**src/rtl/muldiv_pkg.sv**
```systemverilog
// Shared definitions for the HI/LO multiply/divide sequencer: op encodings,
// FSM states and the default operand width / iteration count.
package muldiv_pkg;

  localparam int MD_WIDTH = 32;
  localparam int MD_STEPS = 32;

  typedef enum logic [2:0] {
    MD_MULT  = 3'd0,
    MD_MULTU = 3'd1,
    MD_DIV   = 3'd2,
    MD_DIVU  = 3'd3,
    MD_MTHI  = 3'd4,
    MD_MTLO  = 3'd5
  } md_op_e;

  typedef enum logic [1:0] {
    IDLE = 2'd0,
    RUN  = 2'd1,
    FIX  = 2'd2
  } md_state_e;

  function automatic logic op_is_signed(md_op_e op);
    return (op == MD_MULT) || (op == MD_DIV);
  endfunction

  function automatic logic op_is_div(md_op_e op);
    return (op == MD_DIV) || (op == MD_DIVU);
  endfunction

endpackage

```
**src/rtl/muldiv_if.sv**
```systemverilog
// Execute-stage handshake between the pipeline (master) and the muldiv
// sequencer (slave), including the architectural HI/LO read-back.
interface muldiv_if import muldiv_pkg::*; #(
  parameter int WIDTH = MD_WIDTH
);

  logic             start;
  md_op_e           op;
  logic [WIDTH-1:0] a;
  logic [WIDTH-1:0] b;
  logic             flush;
  logic             rd_req;
  logic             stall;
  logic             busy;
  logic             done;
  logic [WIDTH-1:0] hi;
  logic [WIDTH-1:0] lo;

  modport master (
    output start, op, a, b, flush, rd_req,
    input  stall, busy, done, hi, lo
  );

  modport slave (
    input  start, op, a, b, flush, rd_req,
    output stall, busy, done, hi, lo
  );

endinterface

```
**src/rtl/muldiv_iter.sv**
```systemverilog
// One combinational iteration: shift-add multiply or restoring divide on the
// {acc, q} pair. acc holds the product high half / partial remainder.
module muldiv_iter import muldiv_pkg::*; #(
  parameter int WIDTH = MD_WIDTH
) (
  input  logic [WIDTH-1:0] acc,
  input  logic [WIDTH-1:0] q,
  input  logic [WIDTH-1:0] opnd,
  input  logic             div_mode,
  output logic [WIDTH-1:0] acc_next,
  output logic [WIDTH-1:0] q_next
);

  logic [WIDTH:0]   sum;
  logic [WIDTH:0]   shifted;
  logic [WIDTH-1:0] diff;

  // The partial remainder stays below the divisor, so the subtraction result
  // always fits in WIDTH bits once shifted >= opnd.
  always_comb begin
    sum      = {1'b0, acc} + (q[0] ? {1'b0, opnd} : '0);
    shifted  = {acc, q[WIDTH-1]};
    diff     = shifted[WIDTH-1:0] - opnd;
    acc_next = acc;
    q_next   = q;
    if (div_mode) begin
      if (shifted >= {1'b0, opnd}) begin
        acc_next = diff;
        q_next   = {q[WIDTH-2:0], 1'b1};
      end else begin
        acc_next = shifted[WIDTH-1:0];
        q_next   = {q[WIDTH-2:0], 1'b0};
      end
    end else begin
      acc_next = sum[WIDTH:1];
      q_next   = {sum[0], q[WIDTH-1:1]};
    end
  end

endmodule

```
**src/rtl/muldiv_ctrl.sv**
```systemverilog
// Multi-cycle MULT/DIV sequencer owning HI/LO; signed ops run on magnitudes
// and the signs are applied in the FIX state.
module muldiv_ctrl import muldiv_pkg::*; #(
  parameter int WIDTH = MD_WIDTH,
  parameter int STEPS = MD_STEPS
) (
  input logic     clk,
  input logic     rst,
  muldiv_if.slave bus
);

  localparam int CW = (STEPS > 1) ? $clog2(STEPS) : 1;
  localparam logic [CW-1:0] LAST = CW'(STEPS - 1);

  md_state_e          state, state_next;
  logic [CW-1:0]      cnt;
  logic [WIDTH-1:0]   acc, q, opnd, acc_step, q_step;
  logic [WIDTH-1:0]   hi, lo, abs_a, abs_b, quot, rem;
  logic [2*WIDTH-1:0] prod;
  logic               div_mode, neg_q, neg_r, done, sgn_op;
  logic               accept, finish, write_hi, write_lo;

  muldiv_iter #(.WIDTH(WIDTH)) u_iter (
    .acc      (acc),
    .q        (q),
    .opnd     (opnd),
    .div_mode (div_mode),
    .acc_next (acc_step),
    .q_next   (q_step)
  );

  assign sgn_op = op_is_signed(bus.op);
  assign abs_a  = (sgn_op && bus.a[WIDTH-1]) ? -bus.a : bus.a;
  assign abs_b  = (sgn_op && bus.b[WIDTH-1]) ? -bus.b : bus.b;
  assign prod   = neg_q ? -{acc, q} : {acc, q};
  assign quot   = neg_q ? -q : q;
  assign rem    = neg_r ? -acc : acc;

  always_ff @(posedge clk) begin
    if (!rst) state <= IDLE;
    else      state <= state_next;
  end

  // Flush wins over everything, including a same-cycle start or the FIX write.
  always_comb begin
    state_next = state;
    accept     = 1'b0;
    finish     = 1'b0;
    write_hi   = 1'b0;
    write_lo   = 1'b0;
    if (bus.flush) begin
      state_next = IDLE;
    end else begin
      case (state)
        IDLE: begin
          if (bus.start) begin
            case (bus.op)
              MD_MTHI: write_hi = 1'b1;
              MD_MTLO: write_lo = 1'b1;
              MD_MULT, MD_MULTU, MD_DIV, MD_DIVU: begin
                accept     = 1'b1;
                state_next = RUN;
              end
              default: ;
            endcase
          end
        end
        RUN:     if (cnt == LAST) state_next = FIX;
        FIX: begin
          finish     = 1'b1;
          state_next = IDLE;
        end
        default: state_next = IDLE;
      endcase
    end
  end

  assign bus.busy  = (state != IDLE);
  assign bus.stall = bus.busy | (bus.rd_req & bus.busy) | (bus.start & bus.busy);
  assign bus.done  = done;
  assign bus.hi    = hi;
  assign bus.lo    = lo;

  always_ff @(posedge clk) begin
    if (!rst) begin
      cnt      <= '0;
      acc      <= '0;
      q        <= '0;
      opnd     <= '0;
      div_mode <= 1'b0;
      neg_q    <= 1'b0;
      neg_r    <= 1'b0;
      hi       <= '0;
      lo       <= '0;
      done     <= 1'b0;
    end else begin
      done <= finish;
      if (accept) begin
        cnt      <= '0;
        acc      <= '0;
        div_mode <= op_is_div(bus.op);
        neg_q    <= sgn_op & (bus.a[WIDTH-1] ^ bus.b[WIDTH-1]);
        neg_r    <= sgn_op & bus.a[WIDTH-1];
        if (op_is_div(bus.op)) begin
          q    <= abs_a;
          opnd <= abs_b;
        end else begin
          q    <= abs_b;
          opnd <= abs_a;
        end
      end else if (state == RUN) begin
        acc <= acc_step;
        q   <= q_step;
        cnt <= cnt + 1'b1;
      end
      if (write_hi) hi <= bus.a;
      if (write_lo) lo <= bus.a;
      if (finish) begin
        if (div_mode) begin
          hi <= rem;
          lo <= quot;
        end else begin
          hi <= prod[2*WIDTH-1:WIDTH];
          lo <= prod[WIDTH-1:0];
        end
      end
    end
  end

endmodule

```
**src/flat_wrapper.sv**
```systemverilog
// flat-port wrapper written by rule: the top's interface ports become plain ports
module muldiv_ctrl_flat import muldiv_pkg::*;
#(
  parameter int WIDTH = MD_WIDTH,
  parameter int STEPS = MD_STEPS
)
  (clk, rst, bus_start, bus_op, bus_a, bus_b, bus_flush, bus_rd_req, bus_stall, bus_busy, bus_done, bus_hi, bus_lo);
  muldiv_if #(.WIDTH(WIDTH)) bus_i ();
  input logic clk;
  input logic rst;
  input wire logic [$bits(bus_i.start)-1:0] bus_start;
  input wire logic [$bits(bus_i.op)-1:0] bus_op;
  input wire logic [$bits(bus_i.a)-1:0] bus_a;
  input wire logic [$bits(bus_i.b)-1:0] bus_b;
  input wire logic [$bits(bus_i.flush)-1:0] bus_flush;
  input wire logic [$bits(bus_i.rd_req)-1:0] bus_rd_req;
  output wire logic [$bits(bus_i.stall)-1:0] bus_stall;
  output wire logic [$bits(bus_i.busy)-1:0] bus_busy;
  output wire logic [$bits(bus_i.done)-1:0] bus_done;
  output wire logic [$bits(bus_i.hi)-1:0] bus_hi;
  output wire logic [$bits(bus_i.lo)-1:0] bus_lo;
  assign bus_i.start = bus_start;
  assign bus_i.op = bus_op;
  assign bus_i.a = bus_a;
  assign bus_i.b = bus_b;
  assign bus_i.flush = bus_flush;
  assign bus_i.rd_req = bus_rd_req;
  assign bus_stall = bus_i.stall;
  assign bus_busy = bus_i.busy;
  assign bus_done = bus_i.done;
  assign bus_hi = bus_i.hi;
  assign bus_lo = bus_i.lo;
  muldiv_ctrl #(.WIDTH(WIDTH), .STEPS(STEPS)) u_core (.clk(clk), .rst(rst), .bus(bus_i));
endmodule
```
**config.mk**
```make
export PLATFORM = asap7
export DESIGN_NAME = muldiv_ctrl_flat
export DESIGN_NICKNAME = d
export VERILOG_FILES = /design/src/rtl/muldiv_pkg.sv /design/src/rtl/muldiv_if.sv /design/src/rtl/muldiv_iter.sv /design/src/rtl/muldiv_ctrl.sv /design/src/flat_wrapper.sv
export SDC_FILE = /design/constraint.sdc
export NUM_CORES = 1
export LEC_CHECK = 0
export ABC_AREA = 1
export BUFFER_PORTS_ARGS = -buffer_cell BUFx2_ASAP7_75t_R
export CORE_ASPECT_RATIO = 1.4
export CORE_MARGIN = 2
export CORE_UTILIZATION = 35
export CORNER = WC
export CTS_BUF_LIST = BUFx8_ASAP7_75t_R
export CTS_CLUSTER_DIAMETER = 5
export CTS_CLUSTER_SIZE = 14
export DETAILED_ROUTE_END_ITERATION = 12
export PLACE_DENSITY_LB_ADDON = 0.1
export SETUP_SLACK_MARGIN = 2.0
export SYNTH_ARGS = -nofsm -noshare
export SYNTH_HDL_FRONTEND = slang
export SYNTH_SLANG_ARGS = --single-unit
```
**constraint.sdc**
```tcl
# times in ps, capacitances in fF
create_clock -name clk -period 960 [get_ports clk]
set_input_delay 240 -clock clk [delete_from_list [all_inputs] [get_ports clk]]
set_output_delay 240 -clock clk [all_outputs]
set_load 1 [all_outputs]
```
Word level (Yosys, flattened, before mapping)
Cells that the tools add are included.
Cells by class
  reductions and logical operators: 14
  bitwise operators: 8
  add/sub/neg operators: 8
  muxes and demuxes: 38
  order comparisons: 1
  equal/unequal tests: 11
Operator list (number)
  $mux 32: 18
  $neg 32->32: 4
  $mux 64: 1
  $neg 64->64: 1
  $add 32x33->33: 1
  $ge 33x32->1: 1
  $sub 32x32->32: 1
  $mux 1: 15
  $reduce_bool 2->1: 4
  $eq 3x2->1 const B: 2
  $eq 3x3->1 const B: 2
  $mux 2: 3
  $add 5x1->5 const B: 1
  $eq 5x5->1 const B: 1
  $and 1x1->1: 4
  $ne 2x2->1 const B: 2
  $pmux 2 s2: 1
  $reduce_or 2->1: 2
  $reduce_or 4->1: 1
  $eq 3x1->1 const B: 1
  $logic_not 3->1: 1
  $reduce_and 3->1: 1
  $eq 2x1->1 const B: 1
  $eq 2x2->1 const B: 1
  other kinds (7): 10
Storage, ports and cells
  output and inout bits: 67
  flip-flop bits (word level): 171
  word-level logic and storage cells: 91
  input port bits: 72

Depth between registers and ports, before layout
Gate-level depths: netlist (run 1).
  depth in word-level cells: 7
  mapped depth: 15
  mapped depth without buffers: 13

By module
A second synthesis (run 1) with hierarchy kept.
Unflattened totals
  cells, all modules: 3062
  area, all modules: 324.507 sq um
Modules (own cells, without submodules)
  muldiv_ctrl: area each 207.605 sq um, sequential area each 49.864 sq um, cells each 1856, times used 1
  muldiv_iter: area each 116.902 sq um, sequential area each 0.000 sq um, cells each 1206, times used 1

Worst setup path before layout (run 1)
No wires, ideal clock.
  kind: input -> register
  start point: in bus_b[1]
  end point: reg u_core.opnd[15]
  data required time: 950.8 ps
  path slack: 325.0 ps
  arrival time: 625.9 ps
  library setup time: 9.2 ps
  stages: 10
  path through: NOR2x1 -> NAND2x1 -> NOR2x1 -> AND3x1 -> NAND2x1 -> NOR2x1 -> AO21x1 -> XNOR2x2 -> AND2x2 -> OA21x2
Between the ends
  longest elaborated chain between the ends: 3
Ends and longest elaborated chain
  start: declaration: line flat_wrapper.sv:14  | input wire logic [$bits(bus_i.b)-1:0] bus_b;
  $neg 32->32: line muldiv_ctrl.sv:34  | assign abs_b = (sgn_op && bus.b[WIDTH-1]) ? -bus.b : bus.b;
  $mux 32: line muldiv_ctrl.sv:34
  $mux 32: line muldiv_ctrl.sv:104  | if (op_is_div(bus.op)) begin
  end signal: assignment: line muldiv_ctrl.sv:106  | opnd <= abs_b;
  end signal: assignment: line muldiv_ctrl.sv:109  | opnd <= abs_a;
  end: declaration: line muldiv_ctrl.sv:17  | logic [WIDTH-1:0] acc, q, opnd, acc_step, q_step;
Every way passes these cells.
A chain may end at the register's enable or synchronous reset.

Final worst setup path (run 1)
  start point: reg u_core.q[0]
  end point: reg u_core.hi[14], in the netlist u_core.bus.hi[14]
Between the ends
  longest elaborated chain between the ends: 4
Ends and longest elaborated chain
  start: declaration: line muldiv_ctrl.sv:17
  start signal: assignment: line muldiv_ctrl.sv:105  | q <= abs_a;
  start signal: assignment: line muldiv_ctrl.sv:108  | q <= abs_b;
  start signal: assignment: line muldiv_ctrl.sv:113  | q <= q_step;
  $neg 64->64: line muldiv_ctrl.sv:35  | assign prod = neg_q ? -{acc, q} : {acc, q};
  $mux 64: line muldiv_ctrl.sv:35
  $mux 32: line muldiv_ctrl.sv:119  | if (div_mode) begin
  $mux 32: line muldiv_ctrl.sv:118  | if (finish) begin
  end signal: assignment: line muldiv_ctrl.sv:116  | if (write_hi) hi <= bus.a;
  end signal: assignment: line muldiv_ctrl.sv:120  | hi <= rem;
  end signal: assignment: line muldiv_ctrl.sv:123  | hi <= prod[2*WIDTH-1:WIDTH];
  end: declaration: line muldiv_ctrl.sv:18  | logic [WIDTH-1:0] hi, lo, abs_a, abs_b, quot, rem;
Every way passes these cells.

==> results of run 1 <==
==> registers in the layout, indices dropped and copies added (netlist names) <==
signal / count
u_core.acc: 32
u_core.bus.done: 1
u_core.bus.hi: 32
u_core.bus.lo: 32
u_core.cnt: 5
u_core.div_mode: 1
u_core.neg_q: 1
u_core.neg_r: 1
u_core.opnd: 32
u_core.q: 32
u_core.state: 2
==> placed cells by master (no fill, tap or decap), types with 18 or more instances in the layout <==
master and n:
INVx1 391, NAND2x1 354, NOR2x1 274, AOI21x1 266, AO21x1 218, OAI21x1 216
DFFHQNx1 168, BUFx2 165, XOR2x2 161, AND2x2 131, AND3x1 94, OA21x2 67
AO22x1 58, OR3x1 47, XNOR2x2 40, NAND3x1 27, OA211x2 25, AND4x1 21
BUFx8 18
==> worst reg2reg max path: cells and delay by family, from the launching register on <==
family / cells / stage delay (ps)
buffers and inverters: 1 / 90
DFF: 1 / 140
xor gates and xnor gates: 1 / 49
and+or+nand+nor: 8 / 359
AOI/OAI and AO/OA: 2 / 62
==> worst max path at each step <==
| stage | start | end | depth (start not counted) | slack (ps) |
|---|---|---|---|---|
| finish | u_core.q[0] | u_core.bus.hi[14] | 12 | 238 |
| detailed placement | bus_flush | u_core.bus.lo[10] | 8 | 177 |
| global route | u_core.q[0] | u_core.bus.hi[14] | 12 | 221 |
| CTS | u_core.q[0] | u_core.bus.hi[14] | 12 | 244 |
| global placement | bus_flush | u_core.bus.lo[10] | 8 | 176 |
| floorplan | bus_b[1] | u_core.opnd[15] | 10 | 325 |
==> area by class of cell <==
class / instances / area, sq um / area share (%)
multi-input cells: 2097 / 225 / 70.6
flip-flops and latches: 171 / 49.9 / 15.7
inverters: 406 / 18.0 / 5.66
repair buffers: 180 / 13.5 / 4.24
well taps: 258 / 7.52 / 2.36
clock buffers: 18 / 3.15 / 0.989
clock inverters: 14 / 1.62 / 0.508
==> through the flow <==
step	power, mW	instances
floorplan	0.421	2844
global placement	0.468	3112
finish	0.594	3144
global route	0.613	3144
CTS	0.596	3144
detailed placement	0.469	3112
==> layer usage <==
| layer | vias to the layer above | share of wire, % |
|---|---|---|
| M2 | 14000 | 33 |
| M3 | 1167 | 57 |
| M4 | 193 | 5.2 |
| M7 | - | 0 |
| M1 | 9317 | - |
| M5 | 0 | 4.2 |
| M6 | 0 | 0 |
==> report_power, final <==
| group | total (mW) | switching (mW) | internal, mW |
|---|---|---|---|
| clock network | 0.131 | 0.0744 | 0.0570 |
| registers | 0.189 | 0.0138 | 0.174 |
| logic | 0.274 | 0.164 | 0.106 |
| total | 0.594 | 0.252 | 0.338 |
==> kinds of logic (layout without fill, tap and decap cells) <==
| group | count (synthesis) | count (layout) |
|---|---|---|
| adders and majority gates | 3 | 3 |
| DFF | 171 | 171 |
| buffers and inverters | 576 | 618 |
| AOI/OAI and AO/OA | 902 | 902 |
| xor gates and xnor gates | 201 | 201 |
| and+or+nand+nor | 991 | 991 |
==> results.py, run 1 <==
metrics = {
    "route": {
        "avgViaCountPerCell": 7.85,
        "drt-m2-wl_mm": 3.66,
        "drtIter0Drc": 343,
        "drc": 0,
        "drt-total-wl_mm": 10.9,
        "wire_per_inst_um": 3.48,
        "route.vias.total": 24700,
        "wl_m3_mm": 6.25,
        "dr.pass1.iters": 4,
        "m4_length_um": 572,
        "drt.antenna.violating_nets": 0,
    },
    "floorplanning": {
        "die_h_um": 39.0,
        "num_io_pins": 139,
        "start_util_pct": 35.3,
        "num_rows": 129,
        "dieArea_sq_um": 1130,
        "die_w_um": 29.0,
        "fp.coreArea_sq_um": 867,
    },
    "global_route": {
        "grt_max_degree": 51,
        "use_m4_pct": 2.14,
        "grt.m2_usage_pct": 21.4,
        "grt.total_usage_pct": 11.4,
        "grt_pass1_wl_mm": 15.2,
        "overflow": 0,
        "grt-busiest-layer": "M3",
        "grt_pass1_vias": 22300,
        "grt.m3_usage_pct": 27.5,
    },
    "synthesis": {
        "async_reset_ff_share_pct": 0,
        "ys_top_cells_by_count": "INVx1, NAND2x1, NOR2x1",
        "ys_seq_area_share_pct": 16.3,
        "synth_comb_area_leader": "compound AO/OA/AOI/OAI gates",
        "ys_seq_elements": 171,
        "syn-cell-area_sq_um": 306,
        "syn_nets": 2918,
        "yosysTopAreaCellShare_pct": 16.3,
        "syn_inst": 2844,
        "synth_area_leaders": "DFFHQNx1, AOI21x1, NAND2x1",
        "netlist-cell-type-count": 42,
        "synth_compound_area_share_pct": 32.9,
        "synthAdderAreaFrac_pct": 0.176,
        "synthXorXnorAreaFrac_pct": 10.5,
        "yosys_most_used_dff": "DFFHQNx1",
        "synth.most_common_cell": "INVx1",
        "postSynthAreaPerCell_sq_um": 0.108,
        "synth_top_area_cell": "DFFHQNx1",
        "synthSimpleGateAreaFrac_pct": 29.7,
        "yosysWarnings": 1,
    },
    "sta": {
        "slew_viol_final": 0,
        "setup_tns_ps": 0,
        "final.setup_skew_ps": 11.8,
        "worst_slack_ps": 238,
        "relSlewSlack_pct": 19.7,
        "fin_crit_ps": 722,
        "setup_violations": 0,
        "hold_violations": 0,
        "min_period_over_period_pct": 75.2,
        "max_freq_ghz": 1.38,
        "holdWs_ps": 86.9,
        "worstMarginPinSlew_ps": 257,
        "rsz0062_at_grt": "false",
    },
    "hold_path": {
        "worstHoldPathType": "register to register",
        "hold_depth": 1,
        "whs_endpoint": "u_core.cnt[4]",
        "min-delay-start": "u_core.cnt[4]",
    },
    "critical_path": {
        "r2r_start": "u_core.q[0]",
        "worst-setup-path-type": "register to register",
        "cp_cell_sequence": "BUFx2, NAND2x2, NOR2x1, AND2x2, NAND2x1, NOR2x2, NAND3x2, OAI21x1, NAND3x1, NAND2x1, XOR2x2, OAI21x1",
        "reg2reg_to": "u_core.bus.hi[14]",
        "reg2regPathDepth": 12,
        "max_stage_delay_ps": 140,
        "endpoint_kind": "register",
        "start_kind": "register",
        "cp.arrival_ps": 806,
        "cp_slowest_cell": "DFFHQNx2",
        "reg2reg_slack_ps": 238,
        "cp_top_family": "simple AND/OR/NAND/NOR gates",
        "cp_max_fo": 14,
        "crit_required_ps": 1043,
        "crit_buf_inv": 1,
    },
    "placement": {
        "hpwl_mm": 9.19,
        "dpl_cell_area_sq_um": 314,
        "dpl_worst_slack_ps": 177,
        "io_buffers": 137,
        "gp_congestion": 0.619,
    },
    "clock_tree": {
        "cts_setup_buffers": 0,
        "path_clk_slew_ps": 30,
        "h-tree-depth": 4,
        "insertion_delay_ps": 112,
        "post_cts_resized": 0,
        "clock_path_buffers": 2,
        "clock_sinks": 171,
        "cts_root_buffer": "BUFx8",
        "cts_buffers": 17,
        "cts_tree": "built",
        "hold_buffers": 0,
    },
    "finish": {
        "fill_cells": 4533,
        "drive_gt1_share_pct": 23.6,
        "antenna_cells": 0,
        "final_util_pct": 36.7,
        "finish.instance_area_sq_um": 318,
        "synthToLayoutAreaGrowth_pct": 4.00,
        "final_nets": 2947,
    },
    "power": {
        "p_per_area_nw_per_um2": 1860,
        "leakagePower_nw": 4080,
        "ir_drop_mv": 0.733,
    },
    "run": {
        "cap_violations": 0,
    },
    "status": {
        "status": "finished, final reports clean",
    },
}
Power figures use the tool's default switching activity.
==> run 2: changes to the inputs <==
Clock period 960 ps to 600 ps, I/O delays scaled along.
==> results.py, run 2 (synthesis results as in run 1) <==
metrics = {
    "status": {
        "status": "finished, final reports clean",
    },
    "route": {
        "drc": 0,
        "drt-total-wl_mm": 11.1,
        "drtIter0Drc": 348,
        "drt.antenna.violating_nets": 0,
        "wire_per_inst_um": 3.30,
        "dr.pass1.iters": 4,
        "route.vias.total": 25700,
        "wl_m3_mm": 6.40,
        "drt-m2-wl_mm": 3.78,
        "m4_length_um": 506,
        "avgViaCountPerCell": 7.62,
    },
    "critical_path": {
        "cp_cell_sequence": "XOR2x2, INVx2, NAND2x1, NOR2x1, AND3x1, AND2x2, AOI21x1, NAND2x2, BUFx6f, AND3x1, NOR2x1, AOI21x1",
        "crit_required_ps": 681,
        "cp_slowest_cell": "DFFHQNx1",
        "cp_max_fo": 17,
        "cp_top_family": "simple AND/OR/NAND/NOR gates",
        "crit_buf_inv": 2,
        "endpoint_kind": "register",
        "start_kind": "register",
        "max_stage_delay_ps": 117,
        "cp.arrival_ps": 673,
        "worst-setup-path-type": "register to register",
    },
    "clock_tree": {
        "h-tree-depth": 4,
        "cts_root_buffer": "BUFx8",
        "clock_path_buffers": 2,
        "path_clk_slew_ps": 33,
        "clock_sinks": 171,
        "cts_buffers": 17,
        "cts_tree": "built",
        "insertion_delay_ps": 106,
        "hold_buffers": 0,
    },
    "finish": {
        "antenna_cells": 0,
        "synthToLayoutAreaGrowth_pct": 11.3,
        "layout_common_cells": "INVx1, NAND2x1, BUFx2",
        "multi_input_area_sq_um": 225,
        "layout_commonest_cell": "INVx1",
        "fin_cells": 3375,
        "drive_gt1_share_pct": 29.9,
        "final_nets": 3178,
        "ff_latch_area_sq_um": 49.9,
        "final_util_pct": 39.3,
        "fill_cells": 4669,
    },
    "placement": {
        "gp_congestion": 0.628,
        "hpwl_mm": 9.59,
        "dp_cells": 3316,
        "io_buffers": 137,
        "dpl_worst_slack_ps": -10.8,
    },
    "floorplanning": {
        "dieArea_sq_um": 1130,
        "num_rows": 129,
        "fp.coreArea_sq_um": 867,
        "die_h_um": 39.0,
        "num_io_pins": 139,
        "start_util_pct": 35.3,
        "die_w_um": 29.0,
    },
    "power": {
        "power_mw": 1.00,
        "leakagePower_nw": 4580,
        "ir_drop_mv": 1.56,
        "p_per_area_nw_per_um2": 2940,
    },
    "sta": {
        "holdWs_ps": 87.3,
        "rsz0062_at_grt": "true",
        "slew_viol_final": 0,
        "worstMarginPinSlew_ps": 236,
        "max_freq_ghz": 1.69,
        "final.setup_skew_ps": 9.01,
        "worst_slack_ps": 7.81,
        "setup_violations": 0,
        "min_period_over_period_pct": 98.7,
        "hold_violations": 0,
        "fin_crit_ps": 592,
        "relSlewSlack_pct": 26.3,
    },
    "global_route": {
        "grt_pass1_wl_mm": 15.4,
        "grt.total_usage_pct": 11.6,
        "grt_pass1_vias": 22900,
        "overflow": 0,
        "grt_max_degree": 50,
    },
    "hold_path": {
        "worstHoldPathType": "register to register",
    },
    "run": {
        "cap_violations": 0,
    },
}
## run 2: repair_timing
action / 4_1_cts / 5_1_grt
setup buffers: 2 / 25
setup endpoints to repair: 5 / 30
resized for setup: 2 / 27
pin swaps: 0 / 15
gates cloned: 0 / 0
## run 2: area by class of cell
| type | count | share of cell area (%) |
|---|---|---|
| tap | 258 | 2.21 |
| multi-input combinational | 2097 | 66.1 |
| clock inverter | 15 | 1.13 |
| timing repair buffer | 411 | 9.69 |
| clock buffer | 17 | 0.873 |
| sequential | 171 | 14.7 |
| inverter | 406 | 5.33 |
## run 2: routing by layer
| layer | vias up | GRT usage, % | part of all wire (%) |
|---|---|---|---|
| M1 | 9779 | - | - |
| M2 | 14600 | 21.9 | 34 |
| M3 | 1120 | 28.2 | 57 |
| M4 | 197 | 2.00 | 4.5 |
| M5 | 0 | 3.17 | 4.1 |
| M6 | 0 | 0 | 0 |
| M7 | - | 0 | 0 |
## run 2: through the flow
step	TNS (ps)	cell area, sq um
6_report	0	341
5_1_grt	-1.52	341
4_1_cts	0	338
3_3_place_gp	-12.4	331
3_5_place_dp	-22.2	331
2_1_floorplan	0	306
## run 2: path summary, 6_finish.rpt
path	startpoint	to	slack (ps)	depth (start not counted)
worst max register to register	u_core.opnd[24]	u_core.acc[11]	8	12
worst max-delay path	u_core.opnd[24]	u_core.acc[11]	8	12
worst min-delay path	u_core.cnt[4]	u_core.cnt[4]	87	1
worst min register to register	u_core.cnt[4]	u_core.cnt[4]	87	1
## run 2: where the power goes
part	switching [mW]	internal [mW]	leakage [nW]
clock	0.134	0.0935	93.5
sequential	0.0119	0.279	443
combinational	0.284	0.197	4040
==> run 3: changes to the inputs <==
Settings changed: BUFFER_PORTS_ARGS -buffer_cell BUFx2_ASAP7_75t_R to -buffer_cell BUFx4_ASAP7_75t_R.
==> results.py, run 3 (synthesis results as in run 1) <==
metrics = {
    "status": {
        "status": "finished, final reports clean",
    },
    "critical_path": {
        "endpoint_kind": "register",
        "reg2reg_slack_ps": 8,
        "max_stage_delay_ps": 105,
        "worst_path_most_repeated_cell": "NAND2x1",
        "cp_max_fo": 18,
        "start_kind": "register",
        "cp_cell_sequence": "BUFx6f, BUFx6f, NOR2x1, XOR2x2, NOR2x2, NAND2x1, INVx1, BUFx2, NAND2x1, INVx1, AND2x2, OAI21x1, NAND2x1, AOI21x1",
        "cp_slowest_cell": "DFFHQNx2",
        "worst-setup-path-type": "register to register",
        "crit_required_ps": 686,
        "cp.arrival_ps": 678,
    },
    "floorplanning": {
        "num_io_pins": 139,
        "num_rows": 129,
        "die_w_um": 29.0,
        "die_h_um": 39.0,
        "fp.coreArea_sq_um": 867,
        "start_util_pct": 35.3,
        "dieArea_sq_um": 1130,
    },
    "power": {
        "p_sw_share_pct": 42.4,
        "p_sw_mw": 0.424,
        "power_frac_clock_pct": 21.9,
        "internal_power_mw": 0.571,
        "leakagePower_nw": 4810,
        "ir_drop_mv": 1.38,
        "power_frac_comb_pct": 48.9,
        "p_per_area_nw_per_um2": 2880,
        "seqPwrFrac_pct": 29.2,
    },
    "route": {
        "drt-total-wl_mm": 11.2,
        "route.vias.total": 25800,
        "drc": 0,
        "drt.antenna.violating_nets": 0,
        "wire_per_inst_um": 3.28,
        "avgViaCountPerCell": 7.58,
        "dr.pass1.iters": 4,
        "drtIter0Drc": 451,
    },
    "global_route": {
        "grt_max_degree": 56,
        "grt_pass1_wl_mm": 15.5,
        "grt.total_usage_pct": 11.7,
        "grt-busiest-layer": "M3",
        "grt.m2_usage_pct": 21.9,
        "overflow": 0,
        "use_m4_pct": 2.13,
        "grt.m3_usage_pct": 27.8,
        "grt_pass1_vias": 23200,
    },
    "sta": {
        "relSlewSlack_pct": 28.2,
        "setup_tns_ps": 0,
        "max_freq_ghz": 1.69,
        "fin_crit_ps": 592,
        "min_period_over_period_pct": 98.7,
        "final.setup_skew_ps": 10.1,
        "holdWs_ps": 86.8,
        "setup_violations": 0,
        "rsz0062_at_grt": "true",
        "slew_viol_final": 0,
        "worstMarginPinSlew_ps": 230,
        "hold_violations": 0,
    },
    "clock_tree": {
        "path_clk_slew_ps": 32,
        "h-tree-depth": 4,
        "cts_tree": "built",
        "cts_buffers": 17,
        "insertion_delay_ps": 109,
        "clock_sinks": 171,
        "clock_path_buffers": 2,
        "cts_root_buffer": "BUFx8",
    },
    "finish": {
        "synthToLayoutAreaGrowth_pct": 13.2,
        "drive_gt1_share_pct": 30.4,
        "final_util_pct": 40.0,
        "antenna_cells": 0,
        "layout_common_cells": "INVx1, NAND2x1, NOR2x1",
        "layout_commonest_cell": "INVx1",
        "fin_cells": 3408,
        "final_nets": 3211,
    },
    "run": {
        "cap_violations": 0,
    },
    "placement": {
        "hpwl_mm": 9.63,
        "dp_cells": 3366,
        "gp_congestion": 0.653,
        "io_buffers": 137,
    },
    "hold_path": {
        "worstHoldPathType": "register to register",
    },
}
==> run 3: path summary, 6_finish.rpt <==
check                      from             end  cells after the start
setup / recovery    u_core.q[0]  u_core.acc[30]                     14
hold / removal    u_core.cnt[4]   u_core.cnt[4]                      1
setup reg to reg    u_core.q[0]  u_core.acc[30]                     14
hold reg to reg   u_core.cnt[4]   u_core.cnt[4]                      1
==> run 3: metrics by stage <==
stage / area [sq um] / worst slack (ps) / total power, mW
finish: 346 / 7.98 / 0.999
global route: 346 / -8.69 / 1.03
CTS: 345 / 2.23 / 0.998
detailed placement: 339 / 1.24 / 0.787
global placement: 339 / 2.07 / 0.785
floorplan: 306 / 45.9 / 0.671
==> run 3: power groups by stage <==
stage          clock network [mW]  registers [mW]  logic, mW
4_1_cts                     0.220           0.292      0.486
6_report                    0.219           0.292      0.489
3_3_place_gp                    0           0.302      0.483
2_1_floorplan                   0           0.296      0.374
5_1_grt                     0.229           0.292      0.508
3_5_place_dp                    0           0.302      0.485
==> run 3: worst max-delay path, delay by kind of cell (launching register included) <==
kind            cells  cell delay (ps)
buf+inv             5              181
simple gates        6              170
flops               1              105
xor+xnor            1               69
compound gates      2               38
==> run 3: timing repair <==
| action | in CTS | in global routing |
|---|---|---|
| setup buffers | 1 | 9 |
| resized for setup | 0 | 14 |
| hold buffers | 0 | 0 |
| endpoints found under the setup margin | 1 | 31 |
| pin swaps | 0 | 11 |
| endpoints found under the hold margin | 0 | 0 |
==> run 3: final cells by class <==
class	instances	area, sq um
tap	258	7.52
sequential	171	50.0
timing repair buffer	444	39.5
inverter	406	18.1
fill	4615	521
clock inverter	15	3.51
clock buffer	17	2.97
multi-input combinational	2097	225
==> run 3: routing by layer <==
layer | vias to the layer above | part of all wire (%) | wire length [um]
M5 | 4 | 4.7 | 527
M4 | 207 | 5.2 | 582
M3 | 1192 | 56 | 6290
M1 | 9845 | - | -
M6 | 4 | 0 | 0
M2 | 14600 | 33 | 3720
M7 | - | 0.39 | 44
